This design was run with a modified .lib file in place of the original IHP SG13G2 PDK's. Gate delays, capacitances and power were changed (see the excerpt below), so these are not the results of the original IHP SG13G2. The PDK's .lef, .gds and wire RC files are unchanged.

`src/rtl/hzd_pkg.sv`:
```
// Shared encodings for the GRF hazard controller:
// bypass selects, Tuse/Tnew constants and a Tnew aging helper.
package hzd_pkg;

  typedef enum logic [1:0] {
    FWD_GRF = 2'd0,
    FWD_W   = 2'd1,
    FWD_M   = 2'd2,
    FWD_E   = 2'd3
  } fwd_e;

  localparam logic [1:0] TUSE_NONE = 2'd3;

  localparam logic [1:0] TNEW_ALU  = 2'd1;
  localparam logic [1:0] TNEW_LOAD = 2'd2;
  localparam logic [1:0] TNEW_LINK = 2'd0;

  // One stage of aging, floored at zero.
  function automatic logic [1:0] tnew_dec(
    input logic [1:0] t
  );
    return (t == 2'd0) ? 2'd0 : t - 2'd1;
  endfunction

endpackage

```
`src/rtl/hzd_slot.sv`:
```
// One pipeline slot of producer/consumer info {we, wa, a1, a2, tnew}.
// Ports: clk_i, rst_ni (sync, active-low), bubble_i, dec_i, slot in/out.
module hzd_slot
  import hzd_pkg::*;
#(
  parameter int AW = 5
) (
  input  logic          clk_i,
  input  logic          rst_ni,
  input  logic          bubble_i,
  input  logic          dec_i,
  input  logic          we_i,
  input  logic [AW-1:0] wa_i,
  input  logic [AW-1:0] a1_i,
  input  logic [AW-1:0] a2_i,
  input  logic [1:0]    tnew_i,
  output logic          we_o,
  output logic [AW-1:0] wa_o,
  output logic [AW-1:0] a1_o,
  output logic [AW-1:0] a2_o,
  output logic [1:0]    tnew_o
);

  logic          we_q, we_d;
  logic [AW-1:0] wa_q, wa_d;
  logic [AW-1:0] a1_q, a1_d;
  logic [AW-1:0] a2_q, a2_d;
  logic [1:0]    tnew_q, tnew_d;

  always_comb begin
    we_d   = we_i;
    wa_d   = wa_i;
    a1_d   = a1_i;
    a2_d   = a2_i;
    tnew_d = dec_i ? tnew_dec(tnew_i) : tnew_i;
    // A bubble clears every field so it can never match.
    if (bubble_i) begin
      we_d   = 1'b0;
      wa_d   = '0;
      a1_d   = '0;
      a2_d   = '0;
      tnew_d = 2'd0;
    end
  end

  always_ff @(posedge clk_i) begin
    if (!rst_ni) begin
      we_q   <= 1'b0;
      wa_q   <= '0;
      a1_q   <= '0;
      a2_q   <= '0;
      tnew_q <= 2'd0;
    end else begin
      we_q   <= we_d;
      wa_q   <= wa_d;
      a1_q   <= a1_d;
      a2_q   <= a2_d;
      tnew_q <= tnew_d;
    end
  end

  assign we_o   = we_q;
  assign wa_o   = wa_q;
  assign a1_o   = a1_q;
  assign a2_o   = a2_q;
  assign tnew_o = tnew_q;

endmodule

```
`src/rtl/grf_hazard_ctrl.sv`:
```
// GRF hazard controller: tracks E/M/W producers, stalls D on Tuse/Tnew
// conflicts, drives D/E/M bypass selects and a saturating stall counter.
module grf_hazard_ctrl
  import hzd_pkg::*;
#(
  parameter int AW    = 5,
  parameter int CNT_W = 16
) (
  input  logic             CLK,
  input  logic             RESET,
  input  logic [AW-1:0]    D_A1,
  input  logic [AW-1:0]    D_A2,
  input  logic [1:0]       D_TUSE_RS,
  input  logic [1:0]       D_TUSE_RT,
  input  logic             D_WE,
  input  logic [AW-1:0]    D_WA,
  input  logic [1:0]       D_TNEW,
  output logic             STALL,
  output logic [1:0]       FWD_D_RS,
  output logic [1:0]       FWD_D_RT,
  output logic [1:0]       FWD_E_RS,
  output logic [1:0]       FWD_E_RT,
  output logic             FWD_M_RT,
  output logic [CNT_W-1:0] STALL_CNT
);

  logic          e_we, m_we;
  logic [AW-1:0] e_wa, m_wa;
  logic [AW-1:0] e_a1, m_a1;
  logic [AW-1:0] e_a2, m_a2;
  logic [1:0]    e_tnew, m_tnew;

  logic          w_we_q;
  logic [AW-1:0] w_wa_q;

  logic [CNT_W-1:0] cnt_q, cnt_d;

  hzd_slot #(.AW(AW)) u_e (
    .clk_i    (CLK),
    .rst_ni   (RESET),
    .bubble_i (STALL),
    .dec_i    (1'b0),
    .we_i     (D_WE),
    .wa_i     (D_WA),
    .a1_i     (D_A1),
    .a2_i     (D_A2),
    .tnew_i   (D_TNEW),
    .we_o     (e_we),
    .wa_o     (e_wa),
    .a1_o     (e_a1),
    .a2_o     (e_a2),
    .tnew_o   (e_tnew)
  );

  hzd_slot #(.AW(AW)) u_m (
    .clk_i    (CLK),
    .rst_ni   (RESET),
    .bubble_i (1'b0),
    .dec_i    (1'b1),
    .we_i     (e_we),
    .wa_i     (e_wa),
    .a1_i     (e_a1),
    .a2_i     (e_a2),
    .tnew_i   (e_tnew),
    .we_o     (m_we),
    .wa_o     (m_wa),
    .a1_o     (m_a1),
    .a2_o     (m_a2),
    .tnew_o   (m_tnew)
  );

  // The store-data bypass only looks at M.a2.
  logic unused_m_a1;
  assign unused_m_a1 = ^m_a1;

  always_ff @(posedge CLK) begin
    if (!RESET) begin
      w_we_q <= 1'b0;
      w_wa_q <= '0;
    end else begin
      w_we_q <= m_we;
      w_wa_q <= m_wa;
    end
  end

  function automatic logic hit(
    input logic          we,
    input logic [AW-1:0] wa,
    input logic [AW-1:0] x
  );
    return we && (wa == x) && (x != '0);
  endfunction

  logic e_hit_rs, e_hit_rt;
  logic m_hit_rs, m_hit_rt;
  logic w_hit_rs, w_hit_rt;
  logic stall_rs, stall_rt;

  assign e_hit_rs = hit(e_we, e_wa, D_A1);
  assign e_hit_rt = hit(e_we, e_wa, D_A2);
  assign m_hit_rs = hit(m_we, m_wa, D_A1);
  assign m_hit_rt = hit(m_we, m_wa, D_A2);
  assign w_hit_rs = hit(w_we_q, w_wa_q, D_A1);
  assign w_hit_rt = hit(w_we_q, w_wa_q, D_A2);

  assign stall_rs = (e_hit_rs && (e_tnew > D_TUSE_RS))
                 || (m_hit_rs && (m_tnew > D_TUSE_RS));
  assign stall_rt = (e_hit_rt && (e_tnew > D_TUSE_RT))
                 || (m_hit_rt && (m_tnew > D_TUSE_RT));
  assign STALL    = stall_rs || stall_rt;

  // A younger hit that is not yet ready shadows older slots.
  function automatic logic [1:0] d_sel(
    input logic       eh,
    input logic [1:0] et,
    input logic       mh,
    input logic [1:0] mt,
    input logic       wh
  );
    logic [1:0] s;
    s = FWD_GRF;
    if (eh)      s = (et == 2'd0) ? FWD_E : FWD_GRF;
    else if (mh) s = (mt == 2'd0) ? FWD_M : FWD_GRF;
    else if (wh) s = FWD_W;
    return s;
  endfunction

  always_comb begin
    FWD_D_RS = d_sel(e_hit_rs, e_tnew,
                     m_hit_rs, m_tnew, w_hit_rs);
    FWD_D_RT = d_sel(e_hit_rt, e_tnew,
                     m_hit_rt, m_tnew, w_hit_rt);
    FWD_E_RS = d_sel(1'b0, 2'd0,
                     hit(m_we, m_wa, e_a1), m_tnew,
                     hit(w_we_q, w_wa_q, e_a1));
    FWD_E_RT = d_sel(1'b0, 2'd0,
                     hit(m_we, m_wa, e_a2), m_tnew,
                     hit(w_we_q, w_wa_q, e_a2));
    FWD_M_RT = hit(w_we_q, w_wa_q, m_a2);
  end

  always_comb begin
    cnt_d = cnt_q;
    if (STALL && (cnt_q != {CNT_W{1'b1}}))
      cnt_d = cnt_q + 1'b1;
  end

  always_ff @(posedge CLK) begin
    if (!RESET) cnt_q <= '0;
    else        cnt_q <= cnt_d;
  end

  assign STALL_CNT = cnt_q;

endmodule
```
`config.mk`:
```
export PLATFORM = ihp-sg13g2
export DESIGN_NAME = grf_hazard_ctrl
export DESIGN_NICKNAME = d
export VERILOG_FILES = /design/src/rtl/hzd_pkg.sv /design/src/rtl/hzd_slot.sv /design/src/rtl/grf_hazard_ctrl.sv
export SDC_FILE = /design/constraint.sdc
export NUM_CORES = 1
export LEC_CHECK = 0
export BUFFER_PORTS_ARGS = -buffer_cell sg13g2_buf_1
export CORE_MARGIN = 25
export CORE_UTILIZATION = 58
export DETAILED_ROUTE_END_ITERATION = 16
export LIB_FILES = /design/modified/sg13g2_stdcell_typ_1p20V_25C.lib
export PLACE_DENSITY = 0.82
export SYNTH_ARGS = -nofsm -noshare
export SYNTH_HDL_FRONTEND = slang
export SYNTH_HIERARCHICAL = 1
export SYNTH_SLANG_ARGS = --single-unit
```
`constraint.sdc`:
```
create_clock -name CLK -period 1.3 [get_ports CLK]
set_clock_uncertainty 0.15 [all_clocks]
set_input_delay 0.26 -clock CLK [delete_from_list [all_inputs] [get_ports CLK]]
set_output_delay 0.26 -clock CLK [all_outputs]
set_load 0.05 [all_outputs]
```
`ihp-sg13g2_excerpts/config.mk`:
```
# From ihp-sg13g2/config.mk (excerpt)
# The design's config.mk overrides what is set with ?=.
export DONT_USE_CELLS += \
sg13g2_lgcp_1 \
sg13g2_sighold \
sg13g2_slgcp_1 \
sg13g2_dfrbp_2
export MIN_ROUTING_LAYER    ?= Metal2
export MAX_ROUTING_LAYER    ?= Metal5
```
`ihp-sg13g2_excerpts/tech.lef`:
```
# From ihp-sg13g2/lef/sg13g2_tech.lef (excerpt)
LAYER Metal2
  TYPE ROUTING ;
  DIRECTION VERTICAL ;
  PITCH 0.48 ;
  WIDTH 0.20 ;
END Metal2
LAYER Metal3
  TYPE ROUTING ;
  DIRECTION HORIZONTAL ;
  PITCH 0.42 ;
  WIDTH 0.20 ;
END Metal3
LAYER Metal4
  TYPE ROUTING ;
  DIRECTION VERTICAL ;
  PITCH 0.48 ;
  WIDTH 0.20 ;
END Metal4
LAYER Metal5
  TYPE ROUTING ;
  DIRECTION HORIZONTAL ;
  PITCH 0.42 ;
  WIDTH 0.20 ;
END Metal5
# From ihp-sg13g2/lef/sg13g2_stdcell.lef (excerpt)
SITE CoreSite
  CLASS CORE ;
  SIZE 0.48 BY 3.78 ;
END CoreSite
```
`ihp-sg13g2_excerpts/setRC.tcl`:
```
# From ihp-sg13g2/setRC.tcl (excerpt)
# Resistance in kohm and capacitance in pF, per um of wire. Final timing uses extracted values instead.
set_layer_rc -layer Metal2 -resistance 2.53519E-03 -capacitance 1.69121E-04
set_layer_rc -layer Metal3 -resistance 1.54329E-03 -capacitance 1.82832E-04
set_layer_rc -layer Metal4 -resistance 6.31424E-04 -capacitance 1.66454E-04
set_layer_rc -layer Metal5 -resistance 6.84051E-04 -capacitance 8.57431E-05
set_wire_rc -signal -resistance 2.07259E-03 -capacitance 1.73072E-04
set_wire_rc -clock -resistance 2.48603E-03 -capacitance 1.44812E-04
```
`ihp-sg13g2_excerpts/modified/cells.lib`:
```
/* modified .lib (not the original values) */
/* An excerpt, not the whole library; the values are the modified ones that the flow read. Cells:
   for some kinds of gate, the type with the most instances after synthesis of run 1. It also covers
   part of the worst setup path after synthesis of run 1. Some of that path's arcs have their delay
   table, with only the index points near the path's slews and loads. Where several tables fit an
   arc's edges, the slowest sets its delay; tables that set no delay on this path are left out.
   Further tables are examples, with their first few index points only. Everything else is left out.
   */
/* /design/modified/sg13g2_stdcell_typ_1p20V_25C.lib (modified) */
library (sg13g2_stdcell_typ_1p20V_25C) {
  delay_model : table_lookup;
  capacitive_load_unit (1,pf);
  leakage_power_unit : "1pW";
  time_unit : "1ns";
  voltage_unit : "1V";
  nom_voltage : 1.2;
  power_lut_template (POWER_7x7ds1) {
    variable_1 : input_transition_time;
    variable_2 : total_output_net_capacitance;
  }
  lu_table_template (TIMING_DELAY_7x7ds1) {
    variable_1 : input_net_transition;
    variable_2 : total_output_net_capacitance;
  }
  power_lut_template (passive_POWER_7x1ds1) {
    variable_1 : input_transition_time;
  }
  cell (sg13g2_a21oi_1) {
    area : 9.072;
    cell_leakage_power : 228.954;
    pin (Y) {
      direction : "output";
      function : "!((A1*A2)+B1)";
      max_capacitance : 0.3;
    }
    pin (A1) {
      direction : "input";
      capacitance : 0.00340573;
      rise_capacitance : 0.00337409;
      fall_capacitance : 0.00343737;
    }
    pin (A2) {
      direction : "input";
      capacitance : 0.00344592;
      rise_capacitance : 0.00349828;
      fall_capacitance : 0.00339357;
    }
    pin (B1) {
      direction : "input";
      capacitance : 0.00325247;
      rise_capacitance : 0.00333214;
      fall_capacitance : 0.0031728;
    }
  }
  cell (sg13g2_a221oi_1) {
    area : 14.5152;
    pin (Y) {
      direction : "output";
      function : "!((A1*A2)+(B1*B2)+C1)";
      max_capacitance : 0.3;
      timing () {
        related_pin : "A1";
        timing_sense : negative_unate;
        timing_type : combinational;
        when : "(A2 * B1 * !B2 * !C1)";
        cell_rise (TIMING_DELAY_7x7ds1) {
          index_1 ("0.0186, 0.0966");
          index_2 ("0.001, 0.0234");
          values ( \
            "0.0779567, 0.224365", \
            "0.09865, 0.246594" \
          );
        }
      }
    }
    pin (A1) {
      direction : "input";
      capacitance : 0.0033522;
      rise_capacitance : 0.00332361;
      fall_capacitance : 0.00338079;
    }
    pin (A2) {
      direction : "input";
      capacitance : 0.00339279;
      rise_capacitance : 0.00344736;
      fall_capacitance : 0.00333823;
    }
    pin (B1) {
      direction : "input";
      capacitance : 0.00330472;
      rise_capacitance : 0.00329532;
      fall_capacitance : 0.00331412;
    }
    pin (B2) {
      direction : "input";
      capacitance : 0.00341327;
      rise_capacitance : 0.00348633;
      fall_capacitance : 0.00334021;
    }
    pin (C1) {
      direction : "input";
      capacitance : 0.00322717;
      rise_capacitance : 0.00331471;
      fall_capacitance : 0.00313963;
    }
  }
  cell (sg13g2_and2_1) {
    area : 9.072;
    cell_leakage_power : 209.167;
    pin (X) {
      direction : "output";
      function : "(A*B)";
      max_capacitance : 0.3;
      internal_power () {
        related_pin : "B";
        rise_power (POWER_7x7ds1) {
          index_1 ("0.0186, 0.0966");
          index_2 ("0.001, 0.0234, 0.039");
          values ( \
            "0.00842306, 0.00885688, 0.00885942", \
            "0.00815731, 0.00854567, 0.0086495" \
          );
        }
      }
    }
    pin (A) {
      direction : "input";
      capacitance : 0.00185607;
      rise_capacitance : 0.00185739;
      fall_capacitance : 0.00185474;
    }
    pin (B) {
      direction : "input";
      capacitance : 0.00185137;
      rise_capacitance : 0.00189033;
      fall_capacitance : 0.0018124;
    }
  }
  cell (sg13g2_and4_1) {
    area : 14.5152;
    pin (X) {
      direction : "output";
      function : "(A*B*C*D)";
      max_capacitance : 0.3;
      timing () {
        related_pin : "D";
        timing_sense : positive_unate;
        timing_type : combinational;
        cell_fall (TIMING_DELAY_7x7ds1) {
          index_1 ("0.0186, 0.0966, 0.174");
          index_2 ("0.001, 0.0234");
          values ( \
            "0.0437975, 0.0784566", \
            "0.0669482, 0.101893", \
            "0.083299, 0.119085" \
          );
        }
      }
    }
    pin (A) {
      direction : "input";
      capacitance : 0.00172993;
      rise_capacitance : 0.00172017;
      fall_capacitance : 0.00173969;
    }
    pin (B) {
      direction : "input";
      capacitance : 0.00182193;
      rise_capacitance : 0.00184709;
      fall_capacitance : 0.00179676;
    }
    pin (C) {
      direction : "input";
      capacitance : 0.00181857;
      rise_capacitance : 0.00185053;
      fall_capacitance : 0.00178661;
    }
    pin (D) {
      direction : "input";
      capacitance : 0.00182438;
      rise_capacitance : 0.00186323;
      fall_capacitance : 0.00178552;
    }
  }
  cell (sg13g2_buf_1) {
    area : 7.2576;
    cell_leakage_power : 185.333;
    pin (X) {
      direction : "output";
      function : "A";
      max_capacitance : 0.3;
    }
    pin (A) {
      direction : "input";
      capacitance : 0.00208232;
      rise_capacitance : 0.00210931;
      fall_capacitance : 0.00205533;
    }
  }
  cell (sg13g2_buf_4) {
    area : 14.5152;
    pin (X) {
      direction : "output";
      function : "A";
      max_capacitance : 1.2;
      timing () {
        related_pin : "A";
        timing_sense : positive_unate;
        timing_type : combinational;
        cell_fall (TIMING_DELAY_7x7ds1) {
          index_1 ("0.0186, 0.0966, 0.174");
          index_2 ("0.001, 0.0936");
          values ( \
            "0.0530779, 0.107649", \
            "0.0848683, 0.140297", \
            "0.105846, 0.163048" \
          );
        }
      }
    }
    pin (A) {
      direction : "input";
      capacitance : 0.00340598;
      rise_capacitance : 0.00355046;
      fall_capacitance : 0.0032615;
    }
  }
  cell (sg13g2_dfrbpq_1) {
    area : 48.9888;
    cell_leakage_power : 597.304;
    pin (Q) {
      direction : "output";
      function : "IQ";
      max_capacitance : 0.3;
      timing () {
        related_pin : "CLK";
        timing_sense : non_unate;
        timing_type : rising_edge;
        cell_rise (TIMING_DELAY_7x7ds1) {
          index_1 ("0.0186, 0.0966, 0.174");
          index_2 ("0.001, 0.0234");
          values ( \
            "0.123486, 0.175029", \
            "0.153168, 0.205165", \
            "0.173446, 0.225348" \
          );
        }
      }
    }
    pin (CLK) {
      direction : "input";
      capacitance : 0.00235423;
      rise_capacitance : 0.00252395;
      fall_capacitance : 0.00215622;
      internal_power () {
        rise_power (passive_POWER_7x1ds1) {
          index_1 ("0.0186, 0.0966, 0.174");
          values ( \
            "0.0171225, 0.0165238, 0.0165647" \
          );
        }
      }
    }
    pin (D) {
      direction : "input";
      capacitance : 0.00120668;
      rise_capacitance : 0.0011981;
      fall_capacitance : 0.00121526;
    }
    pin (RESET_B) {
      direction : "input";
      capacitance : 0.00432366;
      rise_capacitance : 0.0043321;
      fall_capacitance : 0.00431662;
    }
    ff (IQ,IQN) {
      clear : "RESET_B'";
      clocked_on : "CLK";
      next_state : "D";
    }
  }
  cell (sg13g2_inv_1) {
    area : 5.4432;
    cell_leakage_power : 69.3035;
    pin (Y) {
      direction : "output";
      function : "!(A)";
      max_capacitance : 0.3;
      timing () {
        related_pin : "A";
        timing_sense : negative_unate;
        timing_type : combinational;
        cell_rise (TIMING_DELAY_7x7ds1) {
          index_1 ("0.0186, 0.0966");
          index_2 ("0.039, 0.0648, 0.108");
          values ( \
            "0.0896959, 0.13966, 0.223233", \
            "0.120639, 0.170766, 0.254414" \
          );
        }
      }
    }
    pin (A) {
      direction : "input";
      capacitance : 0.00266673;
      rise_capacitance : 0.00271486;
      fall_capacitance : 0.00261861;
    }
  }
  cell (sg13g2_mux2_1) {
    area : 18.144;
    cell_leakage_power : 315.314;
    pin (X) {
      direction : "output";
      function : "(!S*A0)+(S*A1)";
      max_capacitance : 0.3;
      timing () {
        related_pin : "A0";
        timing_sense : positive_unate;
        timing_type : combinational;
        cell_rise (TIMING_DELAY_7x7ds1) {
          index_1 ("0.0186, 0.0966, 0.174");
          index_2 ("0.001, 0.0234, 0.039");
          values ( \
            "0.0769849, 0.1458, 0.189055", \
            "0.111591, 0.18073, 0.22408", \
            "0.13514, 0.20515, 0.248638" \
          );
        }
      }
    }
    pin (A0) {
      direction : "input";
      capacitance : 0.00244688;
      rise_capacitance : 0.00248425;
      fall_capacitance : 0.00240951;
    }
    pin (A1) {
      direction : "input";
      capacitance : 0.00253846;
      rise_capacitance : 0.00257567;
      fall_capacitance : 0.00250124;
    }
    pin (S) {
      direction : "input";
      capacitance : 0.00444427;
      rise_capacitance : 0.004485;
      fall_capacitance : 0.00440355;
    }
  }
  cell (sg13g2_nand4_1) {
    area : 10.8864;
    cell_leakage_power : 134.611;
    pin (Y) {
      direction : "output";
      function : "!(A*B*C*D)";
      max_capacitance : 0.3;
      timing () {
        related_pin : "D";
        timing_sense : negative_unate;
        timing_type : combinational;
        cell_fall (TIMING_DELAY_7x7ds1) {
          index_1 ("0.0186, 0.0966, 0.174");
          index_2 ("0.001, 0.0234");
          values ( \
            "0.0514329, 0.161752", \
            "0.0674523, 0.179791", \
            "0.07843, 0.19433" \
          );
        }
      }
    }
    pin (A) {
      direction : "input";
      capacitance : 0.0024978;
      rise_capacitance : 0.00252515;
      fall_capacitance : 0.00247043;
    }
    pin (B) {
      direction : "input";
      capacitance : 0.002619;
      rise_capacitance : 0.00270307;
      fall_capacitance : 0.00253491;
    }
    pin (C) {
      direction : "input";
      capacitance : 0.00263529;
      rise_capacitance : 0.00273043;
      fall_capacitance : 0.00254016;
    }
    pin (D) {
      direction : "input";
      capacitance : 0.00260943;
      rise_capacitance : 0.0027155;
      fall_capacitance : 0.00250336;
    }
  }
  cell (sg13g2_nor4_1) {
    area : 10.8864;
    cell_leakage_power : 215.485;
    pin (Y) {
      direction : "output";
      function : "!(A+B+C+D)";
      max_capacitance : 0.3;
      timing () {
        related_pin : "A";
        timing_sense : negative_unate;
        timing_type : combinational;
        cell_rise (TIMING_DELAY_7x7ds1) {
          index_1 ("0.0186, 0.0966, 0.174");
          index_2 ("0.001, 0.0234");
          values ( \
            "0.0741568, 0.244865", \
            "0.090343, 0.261551", \
            "0.101128, 0.273908" \
          );
        }
      }
    }
    pin (A) {
      direction : "input";
      capacitance : 0.00325556;
      rise_capacitance : 0.00321812;
      fall_capacitance : 0.00329299;
    }
    pin (B) {
      direction : "input";
      capacitance : 0.00327327;
      rise_capacitance : 0.00326332;
      fall_capacitance : 0.00328321;
    }
    pin (C) {
      direction : "input";
      capacitance : 0.00323984;
      rise_capacitance : 0.00325493;
      fall_capacitance : 0.00322474;
    }
    pin (D) {
      direction : "input";
      capacitance : 0.00308752;
      rise_capacitance : 0.00318766;
      fall_capacitance : 0.0029874;
    }
  }
  cell (sg13g2_o21ai_1) {
    area : 9.072;
    cell_leakage_power : 159.566;
    pin (Y) {
      direction : "output";
      function : "!((A1+A2)*B1)";
      max_capacitance : 0.3;
      timing () {
        related_pin : "A1";
        timing_sense : negative_unate;
        timing_type : combinational;
        cell_rise (TIMING_DELAY_7x7ds1) {
          index_1 ("0.0186, 0.0966, 0.174");
          index_2 ("0.001, 0.0234");
          values ( \
            "0.0688467, 0.230336", \
            "0.0982087, 0.263713", \
            "0.117301, 0.292278" \
          );
        }
      }
    }
    pin (A1) {
      direction : "input";
      capacitance : 0.00354013;
      rise_capacitance : 0.00363739;
      fall_capacitance : 0.00344287;
    }
    pin (A2) {
      direction : "input";
      capacitance : 0.00350763;
      rise_capacitance : 0.00370392;
      fall_capacitance : 0.00331134;
    }
    pin (B1) {
      direction : "input";
      capacitance : 0.00337011;
      rise_capacitance : 0.0034646;
      fall_capacitance : 0.00327562;
    }
  }
  cell (sg13g2_or2_1) {
    area : 9.072;
    pin (X) {
      direction : "output";
      function : "(A+B)";
      max_capacitance : 0.3;
      timing () {
        related_pin : "B";
        timing_sense : positive_unate;
        timing_type : combinational;
        cell_fall (TIMING_DELAY_7x7ds1) {
          index_1 ("0.0186, 0.0966, 0.174");
          index_2 ("0.001, 0.0234");
          values ( \
            "0.0860163, 0.150795", \
            "0.117977, 0.183621", \
            "0.140645, 0.207804" \
          );
        }
      }
    }
    pin (A) {
      direction : "input";
      capacitance : 0.00222187;
      rise_capacitance : 0.00221337;
      fall_capacitance : 0.00223037;
    }
    pin (B) {
      direction : "input";
      capacitance : 0.00206741;
      rise_capacitance : 0.00211406;
      fall_capacitance : 0.00202074;
    }
  }
  cell (sg13g2_or3_1) {
    area : 12.7008;
    cell_leakage_power : 209.708;
    pin (X) {
      direction : "output";
      function : "(A+B+C)";
      max_capacitance : 0.3;
    }
    pin (A) {
      direction : "input";
      capacitance : 0.00233481;
      rise_capacitance : 0.00234433;
      fall_capacitance : 0.00232529;
    }
    pin (B) {
      direction : "input";
      capacitance : 0.00227487;
      rise_capacitance : 0.00230794;
      fall_capacitance : 0.00224179;
    }
    pin (C) {
      direction : "input";
      capacitance : 0.00216277;
      rise_capacitance : 0.00224945;
      fall_capacitance : 0.0020761;
    }
  }
  cell (sg13g2_tiehi) {
    area : 7.2576;
    cell_leakage_power : 87.6798;
    pin (L_HI) {
      direction : "output";
      function : "1";
    }
  }
  cell (sg13g2_xor2_1) {
    area : 14.5152;
    cell_leakage_power : 238.414;
    pin (X) {
      direction : "output";
      function : "(A^B)";
      max_capacitance : 0.3;
      timing () {
        related_pin : "A";
        timing_sense : non_unate;
        timing_type : combinational;
        cell_rise (TIMING_DELAY_7x7ds1) {
          index_1 ("0.0186, 0.0966, 0.174");
          index_2 ("0.001, 0.0234, 0.039");
          values ( \
            "0.0463937, 0.150627, 0.222016", \
            "0.0689983, 0.176776, 0.248397", \
            "0.0828315, 0.198788, 0.271009" \
          );
        }
      }
      internal_power () {
        related_pin : "B";
        rise_power (POWER_7x7ds1) {
          index_1 ("0.0186, 0.0966");
          index_2 ("0.001, 0.0234");
          values ( \
            "0.0126909, 0.0119431", \
            "0.0114463, 0.0113471" \
          );
        }
      }
    }
    pin (A) {
      direction : "input";
      capacitance : 0.00436641;
      rise_capacitance : 0.00441837;
      fall_capacitance : 0.00431443;
    }
    pin (B) {
      direction : "input";
      capacitance : 0.00390306;
      rise_capacitance : 0.00396475;
      fall_capacitance : 0.00384138;
    }
  }
}
```
# results with the modified .lib
# Yosys cells after proc, flatten, opt, wreduce, memory -nomap -nowiden
# Cells that the tools add are included.
totals:
  output_inout_bits: 26
  wordCells: 82
  input_bits: 24
  reg_bits: 53
classes:
  n_reduce_logical: 39
  mux: 12
  order_cmp: 4
  n_bitwise: 1
  n_eq_ne: 12
  n_addsub: 2
op_table:
  columns: ["op", "count"]
  rows:
  - ["5-bit == test", 11]
  - ["1-bit logical AND", 27]
  - ["5-bit nonzero test", 5]
  - ["16-bit by 1-bit adder with 16-bit output, second input constant", 1]
  - ["2-bit two-way mux", 8]
  - ["16-bit != test, second input constant", 1]
  - ["2-bit > comparator", 4]
  - ["2-bit logical NOT", 2]
  - ["1-bit two-way mux", 4]
  - ["2-bit OR reduction", 2]
  - ["1-bit logical OR", 3]
  - ["2-bit by 1-bit subtractor with 2-bit output, second input constant", 1]
  - ["1-bit inverter", 1]

# Depth between registers and ports, before layout
# Gate-level depths: netlist of run 1.
depth:
  word_depth: 7
  depth_mapped: 10
  ltp_nobuf: 7

# Hierarchy
# Netlist of run 1, hierarchy kept.
by_module_without_submodules:
  columns: ["mod", "seq_area_each_um2", "area_per_inst_um2", "n_inst", "cells_each"]
  rows:
  - ["grf_hazard_ctrl", 1077.8, 3561.7, 1, 247]
  - ["hzd_slot", 881.8, 1132.2, 2, 43]

# Worst setup path after synthesis of run 1
# No wires, ideal clock.
synth_path:
  path_kind: "input port to output port"
  startpoint: "input D_A1[0]"
  endpoint: "output STALL"
  required_ns: 0.890
  n_path_buf: 2
  path_slack_ns: 0.026
  t_arrival_ns: 0.864
  stages: 7
  path_cell_list: "or2_1 a221oi_1 nand4_1 and4_1 buf_4 buf_2 inv_1"
synth_via:
  elab_chain_len: 6
  elab_cells_between_ends: 11
  classes_between: "eq/ne (2); reduce/logical (9)"
synth_lines:
  columns: ["item", "line_no", "text"]
  rows:
  - ["from (decl)", "grf_hazard_ctrl.sv:11", "input logic [AW-1:0] D_A1,"]
  - ["5-bit == test", "grf_hazard_ctrl.sv:91", "return we && (wa == x) && (x != '0);"]
  - ["1-bit logical AND (2 in a row)", "grf_hazard_ctrl.sv:91", null]
  - ["1-bit logical AND (on tied branches)", "grf_hazard_ctrl.sv:106, grf_hazard_ctrl.sv:107", null]
  - ["1-bit logical OR (*)", "grf_hazard_ctrl.sv:107", "|| (m_hit_rs && (m_tnew > D_TUSE_RS));"]
  - ["1-bit logical OR (*)", "grf_hazard_ctrl.sv:110", "assign STALL = stall_rs || stall_rt;"]
  - ["to (decl)", "grf_hazard_ctrl.sv:18", "output logic STALL,"]
# Mark *: on every way between the ends. The rest lies on a longest branch, timed or not.

# Worst setup path in the final report of run 1
layout_path:
  startpoint: "input D_A2[0]"
  endpoint: "output FWD_D_RT[0]"
layout_via:
  elab_chain_len: 6
  elab_cells_between_ends: 13
  classes_between: "eq/ne (3); mux (3); reduce/logical (7)"
layout_lines:
  columns: ["item", "line_no", "text"]
  rows:
  - ["from (decl)", "grf_hazard_ctrl.sv:12", "input logic [AW-1:0] D_A2,"]
  - ["5-bit == test", "grf_hazard_ctrl.sv:91", null]
  - ["1-bit logical AND (2 in a row)", "grf_hazard_ctrl.sv:91", null]
  - ["1-bit two-way mux", "grf_hazard_ctrl.sv:124", "else if (wh) s = FWD_W;"]
  - ["2-bit two-way mux", "grf_hazard_ctrl.sv:123", "else if (mh) s = (mt == 2'd0) ? FWD_M : FWD_GRF;"]
  - ["2-bit two-way mux (*)", "grf_hazard_ctrl.sv:122", "if (eh) s = (et == 2'd0) ? FWD_E : FWD_GRF;"]
  - ["to (decl)", "grf_hazard_ctrl.sv:20", "output logic [1:0] FWD_D_RT,"]
# Marks and branches as above.

# The excerpt's cells in the synthesized netlist of run 1
synth_cells_by_type:
  columns: ["lib_cell", "count", "area_um2"]
  rows:
  - ["dfrbpq_1", 58, 2841.4]
  - ["and2_1", 42, 381.0]
  - ["xor2_1", 28, 406.4]
  - ["nand4_1", 20, 217.7]
  - ["o21ai_1", 19, 172.4]
  - ["nor4_1", 17, 185.1]
  - ["a21oi_1", 15, 136.1]
  - ["or3_1", 13, 165.1]
  - ["inv_1", 8, 43.5]
  - ["mux2_1", 4, 72.6]
  - ["and4_1", 4, 58.1]
  - ["buf_1", 4, 29.0]
  - ["a221oi_1", 3, 43.5]
  - ["or2_1", 3, 27.2]
  - ["tiehi", 3, 21.8]
  - ["buf_4", 2, 29.0]
  - ["types not in the excerpt (14)", 90, 996.1]
  - ["all cells", 333, 5826.0]

# Worst setup path after synthesis of run 1, arc by arc
# No wires, ideal clock.
synth_launch:
  path_kind: "input port to output port"
  input_arrival_ns: 0.2600
synth_arcs:
  columns: ["lib_cell", "pins", "edges", "input_transition_ns", "output_load_pF", "arc_delay_ns"]
  rows:
  - ["or2_1", "B->X", "fall->fall", 0.0000, 0.0059, 0.0924]
  - ["a221oi_1", "A1->Y", "fall->rise", 0.0365, 0.0027, 0.0939]
  - ["nand4_1", "D->Y", "rise->fall", 0.0758, 0.0018, 0.0671]
  - ["and4_1", "D->X", "fall->fall", 0.0417, 0.0033, 0.0542]
  - ["buf_4", "A->X", "fall->fall", 0.0148, 0.0134, 0.0588]
  - ["buf_2", "A->X", "fall->fall", 0.0215, 0.0336, 0.0903]
  - ["inv_1", "A->Y", "fall->rise", 0.0535, 0.0616, 0.1475]
synth_path_end:
  t_arrival_ns: 0.8642
  required_ns: 0.8900
  path_slack_ns: 0.0258

# results with the modified .lib
==> results of run 1 <==
## report_power, final
part           internal, mW  switching [mW]
Clock                 0.440           0.306
Combinational         0.181           0.125
Sequential             3.49          0.0298
## sequential cells by signal, indices dropped and copies added (netlist names)
signal and cells:
u_e/tnew_o 2, u_m/wa_o 5, u_m/tnew_o 2, u_e/we_o 1, w_wa_q 5, w_we_q 1
u_m/a2_o 5, STALL_CNT 16, u_e/a2_o 5, u_e/a1_o 5, u_m/we_o 1, u_e/wa_o 5
## repair_timing
action / in CTS / in global routing
setup endpoints to repair: 8 / 19
endpoints found under the hold margin: 0 / 0
gates cloned: 0 / 0
resized for setup: 30 / 22
setup buffers: 10 / 14
pin swaps: 10 / 9
## metal layers
layer / track usage (%) / wire, um / share of wire, % / up-vias
Metal5: 0 / 0 / 0 / -
Metal4: 0.190 / 583 / 5.0 / 0
Metal3: 10.2 / 4470 / 39 / 90
Metal2: 19.5 / 6530 / 56 / 1266
Metal1: - / - / - / 1431
## through the flow
step / TNS, ps / cell area, sq um / utilization (%)
6_report: -123 / 7120 / 77.7
5_1_grt: -354 / 7120 / 77.7
4_1_cts: -29.3 / 6890 / 75.2
3_5_place_dp: -998 / 6530 / 71.2
3_3_place_gp: -375 / 6510 / 71.1
2_1_floorplan: 0 / 5950 / -
## placed cells by master (no fill, tap or decap), types with 4 or more instances in the layout
cell      instances
nand4_1          20
nand3_1           6
buf_4            14
nand2_1          10
nor2b_1           9
tielo             5
inv_1             7
xnor2_1          23
buf_8             9
dfrbpq_2         14
tiehi            56
nand2b_1         16
buf_2            22
a21oi_1          15
dfrbpq_1         39
nor4_1            9
buf_1            72
nor4_2            8
o21ai_1          19
and2_1           37
xor2_1           28
mux2_1            4
or3_1            13
nor2_1            7
and3_1            7
## critical path, delay by kind of cell
kind                   cells  cell delay, ps
and+or+nand+nor            4             310
muxes                      1             120
buffers and inverters      3             240
## path summary, 6_finish.rpt
path / from / end / slack, ps / cells past startpoint
min: D_WA[2] / u_e/wa_o[2]$_SDFF_PP0_ / 30 / 2
max reg2reg: u_e/wa_o[3]$_SDFF_PP0_ / STALL_CNT[8]$_SDFFE_PN0P_ / 80 / 10
min reg2reg: u_e/we_o$_SDFF_PP0_ / u_m/we_o$_SDFF_PP0_ / 60 / 1
max: D_A2[0] / FWD_D_RT[0] / -50 / 8
## cell type report
cell class / instances / area (sq um)
Inverter: 8 / 49.0
Timing Repair Buffer: 106 / 1030
Multi-Input combinational cell: 248 / 2820
Sequential cell: 53 / 2620
Tie cell: 61 / 443
Clock buffer: 12 / 158
Fill cell: 367 / 2040
==> run summary, run 1 <==
Die Span Y: 148 um
Clk buf depth: 2
Largest net degree at the start of global routing: 9
Max_cap viols: 0
Worst-Margin Slew: 203 ps
Pwr dens: 642 mW/mm^2
Die area: 0.0218 sq mm
Gate Count Post-Synth: 323
Worst EP required: 890 ps
Final period util: 104%
Hold buffers post-CTS: 0
Vias per cell: 5.71
WL/cell: 23.7 um
Initial antenna violation count: 0
Violated checks: setup timing
Tightest Hold Check Type: input pin to register
CP max stage delay: 120 ps
Setup crit end kind: output pin
RSZ-0062 raised after global routing: yes
Worst slew margin: 91.9%
Tap Count: 0
Hpwl dp: 8.36 mm
Root Buffer: buf_4
H-tree depth: 3
Placed insts: 452
Maximum vdd drop: 0.0120 V
Final worst setup slack: -49.4 ps
IO buf count: 49
Hold WS: 26.8 ps
Slew Viols, Final: 0
Residual DRC count: 0
Starting Density: 60.4%
Setup crit start kind: input pin
Crit-path max FO: 5
# diodes: 0
Mapped Avg Cell Area: 17.1 sq um
Status: finished, violations left
Detail Route Antenna Nets: 0
Fin nets: 511
First-pass GRT wire length: 17.5 mm
Most used cell, CP: buf_1
Pre-CTS setup slack: -107 ps
Overall Global Routing Usage: 7.17%
Routability Congestion: 0.510
Share of layout cells above drive strength 1: 15.0%
Leak: 260 nW
Vias in the first global route: 2714
Max-fanout violation count: 0
Final hold viol count: 0
Grt ovf: 0
P&R area growth vs syn: 28.6%
DR vias: 2787
Starting DRT DRC Count: 263
CTS Buf Count: 9
Die span in x: 148 um
Peak Freq: 0.741 GHz
Clock sinks: 53
Total Routed Length: 11.6 mm
Worst path cell trace: buf_1 -> nor4_1 -> nand2b_1 -> buf_1 -> nand4_1 -> nor2b_1 -> mux2_1 -> buf_8
Crit path kind: input pin to output pin
Num ports: 50
Clk pin slew, worst setup/hold paths: 40 ps
Final Non-Filler Cells: 488
Mapped cell area: 0.00554 sq mm
Slowest CP cell: nor4_1
Final setup viols: 3
Data arrival, critical path: 940 ps
Fin crit period: 1350 ps
1st-pass router iterations: 4
Rows: 25
Worst-Skew Late Latency: 180 ps
Core Footprint: 0.00916 sq mm
YS warnings: 5
Final Power: 4.57 mW
CTS tree: built
No activity file was read; power rests on OpenSTA's default activity.
==> run 2: changes to the inputs <==
--- a/config.mk
+++ b/config.mk
@@ -7,11 +7,11 @@
 export LEC_CHECK = 0
 export BUFFER_PORTS_ARGS = -buffer_cell sg13g2_buf_1
 export CORE_MARGIN = 25
-export CORE_UTILIZATION = 58
+export CORE_UTILIZATION = 57
 export DETAILED_ROUTE_END_ITERATION = 16
 export LIB_FILES = /design/modified/sg13g2_stdcell_typ_1p20V_25C.lib
 export PLACE_DENSITY = 0.82
+export RECOVER_POWER = 25
 export SYNTH_ARGS = -nofsm -noshare
 export SYNTH_HDL_FRONTEND = slang
-export SYNTH_HIERARCHICAL = 1
 export SYNTH_SLANG_ARGS = --single-unit
# results with the modified .lib
==> run 2 against run 1 <==
The run still ends with setup timing unresolved. Synthesized cell count fell by 4.0%. Combinational power up 15%. Critical endpoint is now FWD_D_RS[0]. Clock power rose by 2%. Wire length grew 1.6%. Largest power group unchanged. Clock-buffer cell count did not move.
==> run summary, run 2 <==
Starting Density: 59.0%
Largest net degree at the start of global routing: 9
Max-fanout violation count: 0
Final setup viols: 5
Final Non-Filler Cells: 479
CTS Buf Count: 9
Maximum vdd drop: 0.00862 V
Clk buf depth: 2
Initial antenna violation count: 0
Root Buffer: buf_4
Post-synth top area share: 48.3%
Synth top area cells: dfrbpq_1, xnor2_1, and2_1
# diodes: 0
Core Footprint: 0.00912 sq mm
Max FFs per register: 16
Worst-Skew Late Latency: 190 ps
Grt ovf: 0
Share of layout cells above drive strength 1: 15.4%
Seq/Total Area, Yosys: 48.3%
Worst EP required: 890 ps
Pwr dens: 646 mW/mm^2
Status: finished, violations left
Pre-CTS setup slack: -118 ps
Leak: 259 nW
Metal3 wire len: 4.55 mm
Slew Viols, Final: 0
IO buf count: 49
Die area: 0.0216 sq mm
Routed wl Metal4: 658 um
Slowest CP cell: o21ai_1
Crit-path max FO: 5
Hold endpoint: u_e.wa_o[4]$_SDFF_PP0_
Reg2reg end: STALL_CNT[6]$_SDFFE_PN0P_
Synth cell types: 30
RSZ-0062 raised after global routing: yes
CP startpoint: D_A1[4]
Crit path kind: input pin to output pin
Die span in x: 147 um
Worst slew margin: 92.3%
Post-synth top cells: dfrbpq_1, and2_1, xnor2_1
Mapped cell area: 0.00538 sq mm
Most common cell after layout, fill and taps aside: buf_1
CP max stage delay: 150 ps
Synth Flop Type: dfrbpq_1
Peak Freq: 0.692 GHz
H-tree depth: 3
Gate Count Post-Synth: 310
Detail Route Antenna Nets: 0
Residual DRC count: 0
Top Family by Delay on Critical Path: simple AND/OR/NAND/NOR gates
Max_cap viols: 0
Metal2 wire length: 6.55 mm
R2R Setup Slk: 40 ps
WL/cell: 24.6 um
Die Span Y: 147 um
Rows: 25
Final worst setup slack: -146 ps
Clock sinks: 53
Violated checks: setup timing
Final hold viol count: 0
Hold path startpoint: D_WA[4]
Fin crit period: 1450 ps
Final setup TNS: -506 ps
Total Routed Length: 11.8 mm
Hpwl dp: 8.36 mm
Seq cells post-synth: 53
Clk pin slew, worst setup/hold paths: 40 ps
Most frequent cell after synthesis: dfrbpq_1
Mapped Avg Cell Area: 17.3 sq um
Reg2Reg Depth: 11
Overall Global Routing Usage: 7.25%
Most frequent cells in the layout: buf_1, tiehi, dfrbpq_1
Reg2Reg Launch Point: u_m.wa_o[0]$_SDFF_PN0_
Num ports: 50
Buf/Inv on CP: 3
YS warnings: 1
Hold Path Cell Cnt: 2
Tightest Hold Check Type: input pin to register
Setup crit start kind: input pin
Routability Congestion: 0.512
Worst path cell trace: buf_2 -> buf_1 -> xnor2_1 -> nand4_1 -> nor4_2 -> nand2b_1 -> o21ai_1 -> buf_8
Placed insts: 445
Vias in the first global route: 2658
Vias per cell: 5.77
Data arrival, critical path: 1040 ps
Setup crit end kind: output pin
Tap Count: 0
DR vias: 2764
Starting DRT DRC Count: 377
1st-pass router iterations: 5
First-pass GRT wire length: 17.6 mm
Worst-Margin Slew: 193 ps
Synth area leader: dfrbpq_1
Fin nets: 502
P&R area growth vs syn: 33.7%
Final period util: 111%
CTS tree: built
Util after Layout: 78.9%
[run 2: cell types whose count changed in the layout (fill, tap and decap cells not counted), sizes merged, moves of 6 or more]
cell,previous run,this run
xor2,28,17
o21ai,19,13
nand4,20,12
xnor2,23,33
nor3,1,7
[run 2: how the worst max path moves through the flow]
stage                  endpoint  slack (ps)  cells after the start
global route        FWD_D_RS[0]        -210                      8
finish              FWD_D_RS[0]        -150                      8
CTS                 FWD_D_RS[0]        -120                      7
detailed placement  FWD_D_RS[0]        -120                      7
global placement    FWD_D_RS[1]        -110                      7
floorplan           FWD_D_RS[0]        -130                      5
[run 2: through the flow]
step / instance area (sq um) / hold slack [ps] / total power [mW]
final: 7190 / 19.5 / 4.64
after floorplan: 5760 / 38.2 / 3.73
after detailed placement: 6470 / 56.1 / 3.84
after global routing: 7190 / 0.357 / 4.74
after CTS: 6890 / 8.63 / 4.62
after global placement: 6470 / 55.2 / 3.83
[run 2: area by class of cell]
class                   instances  area [sq um]
fillers                       355          1930
tie cells                      53           385
repair buffers                111          1190
inverters                       7          39.9
clock buffers                  12           158
multi-input cells             243          2800
flip-flops and latches         53          2610
[run 2: cell families after synthesis]
kind of cell	Yosys count	synth area share, %
AOI/OAI and AO/OA	28	5.13
xor gates and xnor gates	50	13.5
buffers and inverters	13	1.72
DFF	53	48.3
muxes	6	2.02
other	1	0.135
and+or+nand+nor	159	29.2
[run 2: report_power, final]
| part | switching [mW] | total (mW) | internal, mW |
|---|---|---|---|
| Clock | 0.321 | 0.761 | 0.440 |
| Combinational | 0.138 | 0.351 | 0.214 |
| Sequential | 0.0325 | 3.53 | 3.50 |
| Total | 0.491 | 4.64 | 4.15 |
[run 2: layer usage]
layer	part of all wire [%]	track usage, %	vias up
Metal5	0	0	-
Metal1	-	-	1412
Metal2	56	19.9	1219
Metal4	5.6	0.0637	0
Metal3	39	10.2	133
[run 2: timing repair]
action,4_1_cts,5_1_grt
pin swaps,12,19
gates resized for setup,33,35
hold endpoints to repair,0,2
setup endpoints to repair,10,33
setup buffers,10,12
hold buffers,0,2
==> run 3: changes to the inputs <==
--- a/config.mk
+++ b/config.mk
@@ -7,11 +7,12 @@
 export LEC_CHECK = 0
 export BUFFER_PORTS_ARGS = -buffer_cell sg13g2_buf_1
 export CORE_MARGIN = 25
-export CORE_UTILIZATION = 57
+export CORE_UTILIZATION = 58
 export DETAILED_ROUTE_END_ITERATION = 16
 export LIB_FILES = /design/modified/sg13g2_stdcell_typ_1p20V_25C.lib
 export PLACE_DENSITY = 0.82
 export RECOVER_POWER = 25
 export SYNTH_ARGS = -nofsm -noshare
 export SYNTH_HDL_FRONTEND = slang
+export SYNTH_HIERARCHICAL = 1
 export SYNTH_SLANG_ARGS = --single-unit
# results with the modified .lib
==> run 3 against run 2 <==
The run still ends with setup timing unresolved. Fmax is 7.2% higher. Power shrank 1.5%. Non-clock buffer count shrank 5. Clock-buffer cell count unchanged. Sequential share of layout area increased by 0.52 points. Sequential cell count unchanged. Critical path type unchanged. Largest cell class unchanged. Highest routed layer unchanged.
==> run summary, run 3 (synthesis gave the netlist of run 1 again) <==
Total Routed Length: 11.6 mm
Die span in x: 148 um
Core Footprint: 0.00916 sq mm
Final period util: 104%
Violated checks: setup timing
# diodes: 0
Setup crit start kind: input pin
First-pass GRT wire length: 17.5 mm
Setup crit end kind: output pin
Largest net degree at the start of global routing: 9
Tightest Hold Check Type: input pin to register
Leak: 261 nW
Max FFs per register: 16
Fin nets: 511
Starting DRT DRC Count: 263
Clk buf depth: 2
Starting Density: 60.4%
Rows: 25
Worst EP required: 890 ps
Final setup viols: 3
RSZ-0062 raised after global routing: yes
P&R area growth vs syn: 28.5%
Data arrival, critical path: 940 ps
Initial antenna violation count: 0
Vias in the first global route: 2714
Hold buffers post-CTS: 0
DR vias: 2787
WL/cell: 23.7 um
Worst-Skew Late Latency: 180 ps
CTS tree: built
Max_cap viols: 0
IO buf count: 49
Die area: 0.0218 sq mm
Residual DRC count: 0
Placed insts: 452
Most common cell after layout, fill and taps aside: buf_1
Grt ovf: 0
Reg area: 0.00262 sq mm
Clock sinks: 53
Hold WS: 26.8 ps
Max-fanout violation count: 0
Final Power: 4.57 mW
Worst-Margin Slew: 203 ps
Pre-CTS setup slack: -107 ps
Overall Global Routing Usage: 7.17%
Pwr dens: 643 mW/mm^2
Hpwl dp: 8.36 mm
Routability Congestion: 0.510
Multi-input logic area: 0.00282 sq mm
Final Non-Filler Cells: 488
Fin crit period: 1350 ps
Slew Viols, Final: 0
Maximum vdd drop: 0.0120 V
Most frequent cells in the layout: buf_1, tiehi, dfrbpq_1
1st-pass router iterations: 4
Final worst setup slack: -49.4 ps
CTS Buf Count: 9
Tap Count: 0
Num ports: 50
Worst slew margin: 91.9%
H-tree depth: 3
Crit-path max FO: 5
Vias per cell: 5.71
Die Span Y: 148 um
Final hold viol count: 0
Clk pin slew, worst setup/hold paths: 40 ps
Root Buffer: buf_4
Filler cells: 366
Status: finished, violations left
Peak Freq: 0.741 GHz
Crit path kind: input pin to output pin
R2R Setup Slk: 80 ps
Detail Route Antenna Nets: 0
Share of layout cells above drive strength 1: 14.8%
-- run 3: per-layer routing --
metal / share of wire (%) / track usage, % / routed length (um)
Metal3: 39 / 10.2 / 4470
Metal4: 5.0 / 0.190 / 583
Metal5: 0 / 0 / 0
Metal2: 56 / 19.5 / 6530
-- run 3: worst max-delay path, cell delays in order --
cell and delay (ps):
buf_1 80, nor4_1 120, nand2b_1 100, buf_1 80, nand4_1 30, nor2b_1 60
mux2_1 120, buf_8 80
-- run 3: repair_timing --
action | 4_1_cts | 5_1_grt
gates resized for setup | 30 | 22
setup buffers | 10 | 14
endpoints found under the setup margin | 8 | 19
pin swaps | 10 | 9
-- run 3: layout make-up --
type	count	share of cell area, %
tie cells	61	6.22
repair buffers	106	14.4
flip-flops and latches	53	36.9
inverters	8	0.689
multi-input cells	248	39.6
clock buffers	12	2.22
-- run 3: worst paths after layout --
path,from,endpoint,cells past startpoint
setup / recovery,D_A2[0],FWD_D_RT[0],8
hold / removal,D_WA[2],u_e/wa_o[2]$_SDFF_PP0_,2
setup reg to reg,u_e/wa_o[3]$_SDFF_PP0_,STALL_CNT[8]$_SDFFE_PN0P_,10
hold reg to reg,u_e/we_o$_SDFF_PP0_,u_m/we_o$_SDFF_PP0_,1
-- run 3: where the power goes --
part / internal [mW] / switching, mW
Combinational: 0.180 / 0.125
Clock: 0.440 / 0.306
Sequential: 3.49 / 0.0298
Total: 4.11 / 0.461
-- run 3: stage by stage --
step	area, sq um	TNS, ps	util [%]
2_1_floorplan	5950	0	-
3_3_place_gp	6510	-375	71.1
3_5_place_dp	6530	-998	71.2
4_1_cts	6890	-29.3	75.2
5_1_grt	7110	-354	77.6
6_report	7110	-123	77.6
